### config.mk
export PLATFORM = ihp-sg13g2
export DESIGN_NAME = light_tracker_ctrl
export DESIGN_NICKNAME = d
export VERILOG_FILES = /design/src/rtl/light_tracker_ctrl.sv
export SDC_FILE = /design/constraint.sdc
export NUM_CORES = 1
export LEC_CHECK = 0
export BUFFER_PORTS_ARGS = -buffer_cell sg13g2_buf_2
export CAP_MARGIN = 10
export CORE_MARGIN = 20
export CORE_UTILIZATION = 53
export DETAILED_ROUTE_END_ITERATION = 6
export PLACE_DENSITY = 0.78
export SYNTH_ARGS = -nofsm -noshare
export SYNTH_HDL_FRONTEND = slang
export SYNTH_SLANG_ARGS = --single-unit
### constraint.sdc
create_clock -name CLK -period 2.05 [get_ports CLK]
set_input_delay 0.41 -clock CLK [delete_from_list [all_inputs] [get_ports CLK]]
set_output_delay 0.41 -clock CLK [all_outputs]
set_load 0.03 [all_outputs]
### src/rtl/light_tracker_ctrl.sv
// Sun-tracking controller: evaluates LDR imbalance on alternating axes and
// issues timed CCW/CW step requests to the two servo drivers.
module light_tracker_ctrl #(
  parameter int ADC_W        = 12,
  parameter int DEADBAND     = 40,
  parameter int MOVE_TICKS   = 2_000_000,
  parameter int SETTLE_TICKS = 5_000_000,
  parameter int LOCK_COUNT   = 4
) (
  input  logic             CLK,
  input  logic             RST,
  input  logic             EN,
  input  logic             LDR_VALID,
  input  logic [ADC_W-1:0] LDR_LEFT,
  input  logic [ADC_W-1:0] LDR_RIGHT,
  input  logic [ADC_W-1:0] LDR_TOP,
  input  logic [ADC_W-1:0] LDR_BOT,
  input  logic             LIMIT_H,
  input  logic             LIMIT_V,
  output logic             H_CCW,
  output logic             H_CW,
  output logic             V_CCW,
  output logic             V_CW,
  output logic             ALIGNED,
  output logic [2:0]       STATE
);

  localparam int CNT_MAX = (MOVE_TICKS > SETTLE_TICKS) ? MOVE_TICKS : SETTLE_TICKS;
  localparam int CNT_W   = $clog2(CNT_MAX + 1);
  localparam int LOCK_W  = $clog2(LOCK_COUNT + 1);

  localparam logic [CNT_W-1:0]      MOVE_LAST   = CNT_W'(MOVE_TICKS - 1);
  localparam logic [CNT_W-1:0]      SETTLE_LAST = CNT_W'(SETTLE_TICKS - 1);
  localparam logic [LOCK_W-1:0]     LOCK_FULL   = LOCK_W'(LOCK_COUNT);
  localparam logic signed [ADC_W:0] DB_POS      = (ADC_W + 1)'(DEADBAND);
  localparam logic signed [ADC_W:0] DB_NEG      = -DB_POS;

  typedef enum logic [2:0] {
    S_IDLE   = 3'd0,
    S_EVAL   = 3'd1,
    S_MOVE   = 3'd2,
    S_SETTLE = 3'd3
  } state_t;

  typedef enum logic {
    AXIS_H = 1'b0,
    AXIS_V = 1'b1
  } axis_t;

  state_t             r_state, w_state_next;
  axis_t              r_axis,  w_axis_next;
  logic [CNT_W-1:0]   r_cnt,   w_cnt_next;
  logic [LOCK_W-1:0]  r_lock,  w_lock_next;
  logic               r_ccw,   w_ccw_next;
  logic               r_cw,    w_cw_next;
  logic [ADC_W-1:0]   r_left, r_right, r_top, r_bot;
  logic               w_latch;
  logic signed [ADC_W:0] w_diff;
  logic               w_limit_sel;
  logic               w_req_ccw;
  logic               w_req_cw;

  // One extra bit keeps full-scale differences (0 vs 2^ADC_W-1) exact.
  always_comb begin
    if (r_axis == AXIS_H)
      w_diff = $signed({1'b0, r_left}) - $signed({1'b0, r_right});
    else
      w_diff = $signed({1'b0, r_top}) - $signed({1'b0, r_bot});
  end

  assign w_limit_sel = (r_axis == AXIS_H) ? LIMIT_H : LIMIT_V;
  assign w_req_ccw   = (w_diff > DB_POS);
  assign w_req_cw    = (w_diff < DB_NEG) && !w_limit_sel;

  always_comb begin
    w_state_next = r_state;
    w_cnt_next   = r_cnt + CNT_W'(1);
    w_axis_next  = r_axis;
    w_lock_next  = r_lock;
    w_ccw_next   = r_ccw;
    w_cw_next    = r_cw;
    w_latch      = 1'b0;

    case (r_state)
      S_IDLE: begin
        w_cnt_next = '0;
        if (LDR_VALID) begin
          w_latch      = 1'b1;
          w_state_next = S_EVAL;
        end
      end
      S_EVAL: begin
        w_cnt_next = '0;
        if (w_req_ccw || w_req_cw) begin
          w_state_next = S_MOVE;
          w_lock_next  = '0;
          w_ccw_next   = w_req_ccw;
          w_cw_next    = w_req_cw;
        end else begin
          w_state_next = S_IDLE;
          w_axis_next  = (r_axis == AXIS_H) ? AXIS_V : AXIS_H;
          if (r_lock != LOCK_FULL)
            w_lock_next = r_lock + LOCK_W'(1);
        end
      end
      S_MOVE: begin
        // A CW step that reaches the pulse-width limit is cut short.
        if ((r_cnt == MOVE_LAST) || (r_cw && w_limit_sel)) begin
          w_state_next = S_SETTLE;
          w_cnt_next   = '0;
          w_ccw_next   = 1'b0;
          w_cw_next    = 1'b0;
        end
      end
      S_SETTLE: begin
        if (r_cnt == SETTLE_LAST) begin
          w_state_next = S_IDLE;
          w_cnt_next   = '0;
          w_axis_next  = (r_axis == AXIS_H) ? AXIS_V : AXIS_H;
        end
      end
      default: begin
        w_state_next = S_IDLE;
        w_cnt_next   = '0;
        w_ccw_next   = 1'b0;
        w_cw_next    = 1'b0;
      end
    endcase

    // Disable aborts from any state but keeps axis order and lock history.
    if (!EN) begin
      w_state_next = S_IDLE;
      w_cnt_next   = '0;
      w_ccw_next   = 1'b0;
      w_cw_next    = 1'b0;
      w_latch      = 1'b0;
      w_axis_next  = r_axis;
      w_lock_next  = r_lock;
    end
  end

  always_ff @(posedge CLK or posedge RST) begin
    if (RST) begin
      r_state <= S_IDLE;
      r_axis  <= AXIS_H;
      r_cnt   <= '0;
      r_lock  <= '0;
      r_ccw   <= 1'b0;
      r_cw    <= 1'b0;
      r_left  <= '0;
      r_right <= '0;
      r_top   <= '0;
      r_bot   <= '0;
    end else begin
      r_state <= w_state_next;
      r_axis  <= w_axis_next;
      r_cnt   <= w_cnt_next;
      r_lock  <= w_lock_next;
      r_ccw   <= w_ccw_next;
      r_cw    <= w_cw_next;
      if (w_latch) begin
        r_left  <= LDR_LEFT;
        r_right <= LDR_RIGHT;
        r_top   <= LDR_TOP;
        r_bot   <= LDR_BOT;
      end
    end
  end

  assign H_CCW   = r_ccw && (r_axis == AXIS_H);
  assign H_CW    = r_cw  && (r_axis == AXIS_H);
  assign V_CCW   = r_ccw && (r_axis == AXIS_V);
  assign V_CW    = r_cw  && (r_axis == AXIS_V);
  assign ALIGNED = (r_lock == LOCK_FULL);
  assign STATE   = r_state;

endmodule

======== Word level (Yosys, flattened, before mapping) ========
Index checks and enable logic that the tools add are counted.
operators by class
  add/subtract/negate cells ............... 4
  magnitude comparators ................... 2
  eq/ne operators ......................... 14
  multiplexer cells ....................... 28
  bitwise operators ....................... 1
  reductions and logical operators ........ 17
operators by type and width
  cell                                                                     number
  23-bit 2-to-1 mux                                                        3
  23-bit case mux with 2 select lines                                      1
  12-bit by 12-bit subtractor with 13-bit output                           2
  23-bit by 1-bit adder with 23-bit output, second input constant          1
  23-bit by 21-bit equality test with 1-bit output, second input constant  1
  23-bit equality test, second input constant                              1
  3-bit 2-to-1 mux                                                         6
  3-bit != test, second input constant                                     5
  13-bit by 7-bit > comparator with 1-bit output, second input constant    1
  13-bit by 7-bit < comparator with 1-bit output, second input constant    1
  13-bit 2-to-1 mux                                                        1
  1-bit 2-to-1 mux                                                         12
  3-bit case mux with 4 select lines                                       1
  3-bit AND reduction                                                      3
  3-bit by 2-bit equality test with 1-bit output, second input constant    2
  1-bit logical AND                                                        6
  2-bit != test, second input constant                                     3
  1-bit case mux with 3 select lines                                       2
  4-bit AND reduction                                                      1
  2-bit nonzero test                                                       2
  3-bit by 1-bit adder with 3-bit output, second input constant            1
  3-bit by 1-bit equality test with 1-bit output, second input constant    1
  3-bit equality test, second input constant                               1
  3-bit zero test                                                          1
  6 further kinds                                                          7
word-level totals
  register bits ........................... 80
  bits of input ports ..................... 54
  word-level logic and storage cells ...... 76

======== Depth between registers and ports, before layout ========
Gate-level depths: netlist of run 1.
  depth after elaboration ................. 8
  depth in mapped cells ................... 14
  gate-level depth less buffers ........... 12

======== Worst setup path after synthesis of run 1 ========
No wires, ideal clock.
  path kind ............................... register to register
  start ................................... reg r_bot[0]
  end ..................................... reg r_axis
  arrival ................................. 1.863 ns
  path slack .............................. 0.061 ns
  stages on the path, launching flop included .. 15
  buffers on the path ..................... 2
  clock period less this slack ............ 1.989 ns
  path through ............................ dfrbpq_1 nor2b_1 a221oi_1 buf_4 o21ai_1 nand4_1 nand3_1 mux2_1 a221oi_1 nand4_1 or4_1 nand3_1 buf_8 o21ai_1 xnor2_1
between the ends
  longest elaborated chain between the ends .. 7
  elaborated cells on any way between the ends .. 8
  classes of those cells .................. add/sub (1); order compare (2); eq/ne (1); mux (1); reduce/logical (3)
RTL lines
  what                                                RTL line  text
  from (decl)                                         56        logic [ADC_W-1:0] r_left, r_right, r_top, r_bot;
  from (signal assigned)                              153       r_bot <= '0;
  from (signal assigned)                              165       r_bot <= LDR_BOT;
  12-bit by 12-bit subtractor with 13-bit output (*)  68        w_diff = $signed({1'b0, r_top}) - $signed({1'b0, r_bot});
  13-bit 2-to-1 mux (*)                               65        if (r_axis == AXIS_H)
  13-bit by 7-bit < comparator with 1-bit output      73        assign w_req_cw = (w_diff < DB_NEG) && !w_limit_sel;
  1-bit logical AND                                   73
  1-bit logical OR (*)                                94        if (w_req_ccw || w_req_cw) begin
  2-bit != test (no line) (*)                         -
  4-bit AND reduction (no line) (*)                   -
  to (signal assigned)                                156       r_axis <= w_axis_next;
  to (decl)                                           51        axis_t r_axis, w_axis_next;
Mark *: on every way between the ends. The rest lies on a longest branch, timed or not.
A chain may end at the register's enable or synchronous reset.

======== Worst setup path after layout of run 1 ========
Same ends and word-level chain as after synthesis.

==> results of run 1 <==
## Yosys cell counts, types with 2 or more instances
cell type	count	area (µm²)
a21o_1	9	114
a21oi_1	24	218
a221oi_1	13	189
a22oi_1	7	75.9
and2_1	11	99.8
and3_1	6	76.2
and4_1	3	43.5
buf_1	24	174
dfrbpq_1	79	3870
inv_1	29	158
mux2_1	44	798
nand2_1	50	363
nand2b_1	24	218
nand3_1	18	163
nand4_1	15	163
nor2_1	47	341
nor2_2	2	21.8
nor2b_1	23	209
nor3_1	11	99.8
nor4_1	4	43.5
o21ai_1	48	435
or2_1	7	63.5
or3_1	5	63.5
or4_1	3	43.5
xnor2_1	22	319
xor2_1	18	261
## routing by layer
metal	vias up	share of wire (%)	GRT usage, %
Metal4	4	3.3	0.0645
Metal2	1909	54	20.1
Metal3	102	43	12.4
Metal5	-	0.15	0
Metal1	2233	-	-
## cell families (layout without fill, tap and decap cells)
group | count (synthesis) | after routing | share of synthesized area [%]
AO/OA/AOI/OAI | 101 | 101 | 11.8
buffers and inverters | 56 | 189 | 4.34
other | 1 | 1 | 0.0831
XOR/XNOR | 40 | 40 | 6.65
flip-flops | 79 | 79 | 44.3
multiplexers | 44 | 44 | 9.14
AND/OR/NAND/NOR | 232 | 232 | 23.6
## through the flow
step	setup slack [ps]	area (µm²)	TNS (ps)	std cells	power, µW
6_report	-108	10100	-570	686	7460
5_1_grt	-247	10100	-1640	686	7910
4_1_cts	-45.9	10100	-211	681	7370
3_5_place_dp	-124	9570	-549	651	6280
3_3_place_gp	3.65	9570	0	651	6150
2_1_floorplan	60.9	8730	0	553	5540
## worst max-delay path, cell delays in order, from the launching register on
cell and delay, ps:
dfrbpq_1 180, nor2b_2 110, a221oi_1 80, buf_2 130
o21ai_1 130, nand4_1 200, nand4_1 100, buf_1 100
buf_1 80, a22oi_1 70, a21o_1 130, a22oi_1 150
or4_1 150, nand3_1 110, buf_2 110, o21ai_1 100
xnor2_1 100
## flip-flops by register name, indices dropped and copies added (netlist names)
register	flops
r_cnt	23
r_bot	12
r_left	12
r_right	12
r_top	12
r_lock	3
STATE	2
r_axis	1
r_ccw	1
r_cw	1
## final timing paths
check | start | end | slack [ps] | cells past startpoint
max | r_bot[0] | r_axis | -110 | 16
min | LDR_RIGHT[0] | r_right[0] | 230 | 3
max reg2reg | r_bot[0] | r_axis | -110 | 16
min reg2reg | r_cnt[0] | r_cnt[0] | 300 | 1
max in group asynchronous | RST | r_cnt[6] | 1110 | 4
min in group asynchronous | RST | r_cnt[17] | 400 | 2
## repair_timing
action | in CTS | in global routing
setup buffers | 12 | 5
pin swaps | 16 | 19
resized for setup | 5 | 4
endpoints found under the setup margin | 7 | 9
## where the power goes
part           switching (µW)  internal (µW)
Clock                     393            589
Sequential                337           2820
Combinational            1720           1600
## cell type report
class	count	area, µm²
Tie cell	1	7.26
Sequential cell	79	3870
Multi-Input combinational cell	417	4500
Clock buffer	17	392
Fill cell	827	5860
Clock inverter	1	5.44
Inverter	29	158
Timing Repair Buffer	142	1190
==> impl_metrics.ini, run 1 <==
[drt]
wl_metal4_um = 541
viasPerCell = 6.19
drc_errors = 0
wl_per_cell_um = 23.5
wl_metal3_mm = 6.87
wl_metal2_mm = 8.72
totalWireLength_mm = 16.2
ant_nets = 0
drtIter0Drc = 191
first_pass_iters = 4
vias = 4248

[setup_path]
end_kind = flip-flop
worstPathArrival_ps = 2360
crit_path_start_kind = flip-flop
path_class = reg2reg
worstPathMaxFanout = 6
cp.required_ps = 2260

[synthesis]
yosysSeqAreaShare_pct = 44.3
ys_seq_elements = 79
netlist_area_um2 = 8730
ys.flop_type = dfrbpq_1
syn_area_per_cell_um2 = 15.8
syn_nets = 607
yosys_warnings = 1
synth.distinct_cells = 33
syn_inst = 553

[power_and_ir_drop]
leakage_uw = 0.421
ir_worst_vdd_mv = 9.60
power_density_nw_per_um2 = 737

[placement]
gp_congestion = 0.504
dp_hpwl_mm = 12.5
port_buffers = 60

[floorplanning]
die_w_um = 168
ios = 62
die_area_um2 = 28300
core-area_um2 = 16000
tap_cells = 0
die_y_um = 168
start_util_pct = 54.6
placementRows = 33

[timing]
tightest_slew_ps = 475
fin_crit_ps = 2160
relSlewSlack_pct = 81.1
rsz0062_at_grt = yes
drv_fanout = 1
finalSetupViolCount = 7
hold_viol = 0
fin_crit_sh_pct = 105
whs_ps = 234
setup_ws_ps = -108
skew_ps = 3.05
final_max_slew_viol_count = 0
timing.fmax_ghz = 0.463

[flow_run]
maxCapViolations = 0

[status]
status = finished with violations
violations = fanout limit, setup timing

[grt]
grt_pass1_vias = 4365
grt_pass1_wl_mm = 26.2
grt_overflow_total = 0
grt_max_degree = 17
grt.total_usage_pct = 7.92
antenna_found_initial = 0

[cts]
cts_max_level = 4
clkTransAtPathRegs_ps = 30
clock_sinks = 79
root_buffer = buf_4
numCtsBuffers = 17
cts_tree = done
cts_hold_buf = 0
ctsLongestPathBuffers = 2
clk_latency_ps = 330

[finish]
diodes = 0
syn_to_final_growth_pct = 15.9
layout_commonest_cell = dfrbpq_1
final_util_pct = 63.3
drive_above_1_share_pct = 14.4
mostFrequentLayoutCells = 78 x dfrbpq_1, 71 x buf_1, 69 x buf_2
nets = 741

[hold_path]
min_path_type = in2reg
(Power assumes the default switching activity.)
==> inputs of run 2 (changes only) <==
Settings changed: CELL_PAD_IN_SITES_DETAIL_PLACEMENT from default to 0, CELL_PAD_IN_SITES_GLOBAL_PLACEMENT from default to 1, CORE_UTILIZATION 53 to 42, PLACE_DENSITY 0.78 to default, PLACE_DENSITY_LB_ADDON from default to 0.1.
==> run 2 against run 1 <==
  * The flow still finishes with violations (fanout limit, setup timing)
  * Die area is 20% higher
  * Sequential share of layout area fell by 1.8 points
  * Total power increased by 11%
  * Combinational power rose by 4%
  * Register-to-register slack got worse by 30 ps
  * Cell count up 3.2%
  * Sequential power decreased by 1%
  * Via count down 1.3%
  * Clock skew rose by 1.8 ps
  * Largest power group unchanged
  * Non-clock buffer count increased by 22
  * Clock power is 71% higher
  * Critical path depth is 1 higher
  * Critical path type unchanged
==> impl_metrics.ini, run 2 (same netlist as run 1, synthesis figures left out) <==
[placement]
gp_congestion = 0.513
dp_hpwl_mm = 13.2
placed_cells = 675
port_buffers = 60

[status]
violations = fanout limit, setup timing
status = finished with violations

[setup_path]
critical-path-max-stage-delay_ps = 180
end_kind = flip-flop
cp.required_ps = 2210
crit_slowest_cell = dfrbpq_1
crit_path_start_kind = flip-flop
crit_path_frequent_cell = nand4_1
path_delay_family = simple AND/OR/NAND/NOR gates
worstPathArrival_ps = 2350
path_class = reg2reg
worstPathCellList = nand2b_2 > a221oi_1 > buf_2 > o21ai_1 > nand4_1 > buf_2 > nand4_1 > buf_1 > a221oi_1 > a221oi_1 > buf_1 > nor3_2 > nand4_1 > nand3_1 > buf_2 > nand4_1 > o21ai_1
worstPathMaxFanout = 5
path_buf_inv = 5

[floorplanning]
core-area_um2 = 20100
placementRows = 37
start_util_pct = 43.4
die_w_um = 184
die_y_um = 184
die_area_um2 = 33900
tap_cells = 0
ios = 62

[cts]
clk_latency_ps = 290
cts_tree = done
cts_max_level = 4
clkTransAtPathRegs_ps = 30
root_buffer = buf_8
ctsLongestPathBuffers = 2
cts_hold_buf = 0
clock_sinks = 79
numCtsBuffers = 17

[drt]
drc_errors = 0
viasPerCell = 5.92
ant_nets = 0
vias = 4193
wl_per_cell_um = 23.7
first_pass_iters = 4
totalWireLength_mm = 16.8
drtIter0Drc = 160

[grt]
grt_overflow_total = 0
grtUsagemetal2_pct = 16.1
use_metal3_pct = 11.8
grt_max_degree = 17
grt.busiest_layer = Metal2
grt.metal4_usage_pct = 0
grt.total_usage_pct = 6.87
antenna_found_initial = 0
grt_pass1_wl_mm = 27.0
grt_pass1_vias = 4463

[finish]
nets = 763
instances_no_fill = 708
diodes = 0
syn_to_final_growth_pct = 21.6
multi_input_comb_area_um2 = 4500
top_register = r_cnt
mostFrequentLayoutCells = 93 x buf_1, 79 x dfrbpq_1, 70 x buf_2
layout_commonest_cell = buf_1
fillers = 1157
regArea_um2 = 3870
final_util_pct = 52.7
largest_reg_flops = 23
drive_above_1_share_pct = 13.8

[timing]
skew_ps = 4.83
relSlewSlack_pct = 90.5
fin_crit_sh_pct = 107
whs_ps = 278
setup_ws_ps = -134
final_max_slew_viol_count = 0
hold_viol = 0
tightest_slew_ps = 239
rsz0062_at_grt = yes
finalSetupViolCount = 7
drv_fanout = 1
fin_crit_ps = 2180
timing.fmax_ghz = 0.458

[power_and_ir_drop]
leakage_uw = 0.655
ir_worst_vdd_mv = 23.4
power_density_nw_per_um2 = 778
p_total_uw = 8260

[hold_path]
min_path_type = in2reg

[flow_run]
maxCapViolations = 0
## run 2: changes by cell type in the layout (fill, tap and decap cells not counted), sizes merged
cell / before / now
buf: 159 / 181
## run 2: what timing repair did
action                     4_1_cts  5_1_grt
resized for setup                4        3
setup endpoints to repair        7        8
pin swaps                       18       12
setup buffers                   16        5
## run 2: routing by layer
layer / wire length (µm) / part of all wire, % / vias to the layer above
Metal1: - / - / 2278
Metal2: 8670 / 52 / 1888
Metal3: 7860 / 47 / 27
Metal4: 226 / 1.3 / 0
Metal5: 0 / 0 / -
## run 2: path summary, 6_finish.rpt
path	startpoint	end	slack (ps)	cells past startpoint
min in group asynchronous	RST	r_right[4]	490	2
setup reg to reg	r_bot[1]	r_lock[1]	-130	17
hold / removal	LDR_TOP[4]	r_top[4]	280	3
max in group asynchronous	RST	r_top[8]	990	4
setup / recovery	r_bot[1]	r_lock[1]	-130	17
hold reg to reg	r_cnt[0]	r_cnt[0]	300	1
## run 2: report_power, final
group / total (µW) / internal (µW) / switching [µW]
clock network: 1680 / 1170 / 513
logic: 3460 / 1690 / 1770
registers: 3120 / 2820 / 295
## run 2: worst reg2reg max path, delay by kind of cell, from the launching register on
kind                   cells  stage delay (ps)
AO/OA/AOI/OAI              5              500
buffers and inverters      5              550
flip-flops                 1              180
AND/OR/NAND/NOR            7              840
## run 2: metrics by stage
| step | instance area [µm²] | setup slack (ps) | TNS, ps |
|---|---|---|---|
| 2_1_floorplan | 8730 | 60.9 | 0 |
| 3_3_place_gp | 9720 | -35.7 | -94.6 |
| 3_5_place_dp | 9720 | -164 | -757 |
| 4_1_cts | 10600 | -60.3 | -250 |
| 5_1_grt | 10600 | -368 | -2100 |
| 6_report | 10600 | -134 | -670 |
## run 2: area by class of cell
class	count	share of cell area, %
tie	1	0.0684
clock buffer	17	7.06
inverter	29	1.49
multi-input combinational	417	42.4
timing repair buffer	164	12.5
sequential	79	36.5
clock inverter	1	0.0513
==> inputs of run 3 (changes only) <==
Settings changed: ABC_AREA from default to 1, CORE_UTILIZATION 42 to 41.
Clock period 2.05 ns to 1.9 ns, I/O delays scaled along.
==> run 3 against run 2 <==
  * The flow still finishes with violations (fanout limit, setup timing)
  * Global-route usage is 0.38 points higher
  * Total power up 2.4%
  * Register-to-register slack better by 20 ps
  * Synthesized area decreased by 7.4%
  * Synthesized cell count increased by 0.72%
  * Critical endpoint is now r_cnt[22]
  * Clock power up 15%
  * Clock skew shrank 1.6 ps
==> impl_metrics.ini, run 3 <==
[synthesis]
synth.distinct_cells = 27
synthTopCellsByArea = dfrbpq_1 48%, nand2_1 7.7%, nor2_1 6.9%, mux2_1 5.4%, a21oi_1 4.6%
synthTopCellsByCount = 86 x nand2_1, 79 x dfrbpq_1, 77 x nor2_1
netlist_area_um2 = 8080
yosys_warnings = 1
syn_area_per_cell_um2 = 14.5
syn_nets = 611
ys.flop_type = dfrbpq_1
yosysSeqAreaShare_pct = 47.9
ys_seq_elements = 79
syn_inst = 557
synth_top_area_cell = dfrbpq_1
yosys.cell_count.top_type = nand2_1
netlist.area_leader.share_pct = 47.9

[timing]
skew_ps = 3.28
timing.fmax_ghz = 0.496
rsz0062_at_grt = yes
whs_ps = 264
tightest_slew_ps = 243
setup_ws_ps = -116
fin_crit_sh_pct = 106
fin_crit_ps = 2020
hold_viol = 0
final_max_slew_viol_count = 0
finalSetupViolCount = 10
drv_fanout = 1
relSlewSlack_pct = 90.3

[cts]
clock_sinks = 79
cts_tree = done
clk_latency_ps = 290
ctsLongestPathBuffers = 2
numCtsBuffers = 17
cts_hold_buf = 0
clkTransAtPathRegs_ps = 30
root_buffer = buf_8
cts_max_level = 4

[setup_path]
path_class = reg2reg
critical-path-max-stage-delay_ps = 190
worstPathMaxFanout = 3
end_kind = flip-flop
cp.required_ps = 2070
rr_worst_depth = 32
worstPathArrival_ps = 2190
crit_path_frequent_cell = nand2_2
crit_slowest_cell = dfrbpq_2
crit_path_start_kind = flip-flop

[drt]
first_pass_iters = 5
viasPerCell = 5.17
wl_per_cell_um = 20.0
ant_nets = 0
wl_metal2_mm = 8.93
vias = 4222
drc_errors = 0
wl_metal3_mm = 7.05
totalWireLength_mm = 16.3
wl_metal4_um = 335
drtIter0Drc = 136

[power_and_ir_drop]
p_seq_share_pct = 38.7
ir_worst_vdd_mv = 39.4
p_int_uw = 5900
p_total_uw = 8460
leakage_uw = 0.572
swShare_pct = 30.3
combinationalPowerShare_pct = 38.5
power_density_nw_per_um2 = 768
p_switching_uw = 2560
p_clk_share_pct = 22.8

[floorplanning]
start_util_pct = 42.4
placementRows = 36
die_w_um = 180
ios = 62
die_area_um2 = 32500
tap_cells = 0
die_y_um = 180
core-area_um2 = 19100

[finish]
largest_reg_flops = 23
final_util_pct = 57.8
mostFrequentLayoutCells = 186 x buf_1, 74 x dfrbpq_1, 66 x buf_2
nets = 857
drive_above_1_share_pct = 23.7
syn_to_final_growth_pct = 36.3
instances_no_fill = 816
diodes = 0
top_register = r_cnt
layout_commonest_cell = buf_1

[flow_run]
maxCapViolations = 0

[grt]
grt_max_degree = 17
antenna_found_initial = 0
grt_overflow_total = 0
grt.total_usage_pct = 7.24
grt_pass1_wl_mm = 27.7
grt_pass1_vias = 4651

[hold_path]
min_path_type = in2reg
worst_hold_path.num_cells = 3

[placement]
post-place-ws_ps = -137
gp_congestion = 0.503
port_buffers = 60
dp_hpwl_mm = 11.9
placed_cells = 706

[status]
status = finished with violations
violations = fanout limit, setup timing
==> run 3: per-stage QoR <==
| stage | setup TNS (ps) | area, µm² |
|---|---|---|
| global placement | -355 | 9280 |
| detailed placement | -863 | 9280 |
| finish | -809 | 11000 |
| CTS | -397 | 10900 |
| global route | -3110 | 11000 |
| floorplan | -74.8 | 8090 |
==> run 3: area by class of cell <==
| type | instances | area, µm² |
|---|---|---|
| timing repair buffer | 242 | 1940 |
| clock inverter | 1 | 5.44 |
| multi-input combinational | 393 | 3880 |
| sequential | 79 | 3880 |
| inverter | 69 | 452 |
| clock buffer | 31 | 851 |
| fill | 1073 | 8060 |
| tie | 1 | 7.26 |
==> run 3: worst paths after layout <==
kind                            start          to  slack, ps
max                          r_cnt[1]   r_cnt[22]       -120
min                        LDR_BOT[7]    r_bot[7]        260
max reg2reg                  r_cnt[1]   r_cnt[22]       -120
min reg2reg                  r_top[9]    r_top[9]        310
max in group asynchronous         RST   r_cnt[10]       1010
min in group asynchronous         RST  r_right[4]        350
==> run 3: logic make-up (layout without fill, tap and decap cells) <==
family / Yosys count / after routing / synth area share, %
xor+xnor: 14 / 14 / 2.51
mux: 24 / 24 / 5.39
buf+inv: 84 / 343 / 6.69
other cells: 1 / 1 / 0.0898
simple gates: 296 / 296 / 30.6
compound gates: 59 / 59 / 6.80
flops: 79 / 79 / 47.9
==> run 3: power by group through the flow <==
stage | Combinational [µW] | Clock (µW) | Sequential, µW
5_1_grt | 3710 | 2040 | 3330
3_5_place_dp | 2730 | 0 | 3280
3_3_place_gp | 2690 | 0 | 3270
2_1_floorplan | 1950 | 0 | 3220
4_1_cts | 3020 | 1960 | 3280
6_report | 3260 | 1930 | 3280
==> run 3: worst max-delay path: cells and delay by family (launching register included) <==
family	cells	cell delay, ps
buffers and inverters	9	280
DFF	1	190
and+or+nand+nor	21	1300
AOI/OAI and AO/OA	2	130
==> run 3: routing by layer <==
metal | up-vias | global-route usage (%) | share of wire, %
Metal1 | 2355 | - | -
Metal2 | 1815 | 18.4 | 55
Metal3 | 52 | 11.3 | 43
Metal4 | 0 | 0.123 | 2.1
Metal5 | - | 0 | 0
==> run 3: timing repair <==
action | 4_1_cts | 5_1_grt
cloned | 0 | 0
setup buffers | 99 | 19
endpoints found under the setup margin | 9 | 31
pin swaps | 26 | 37
resized for setup | 27 | 47
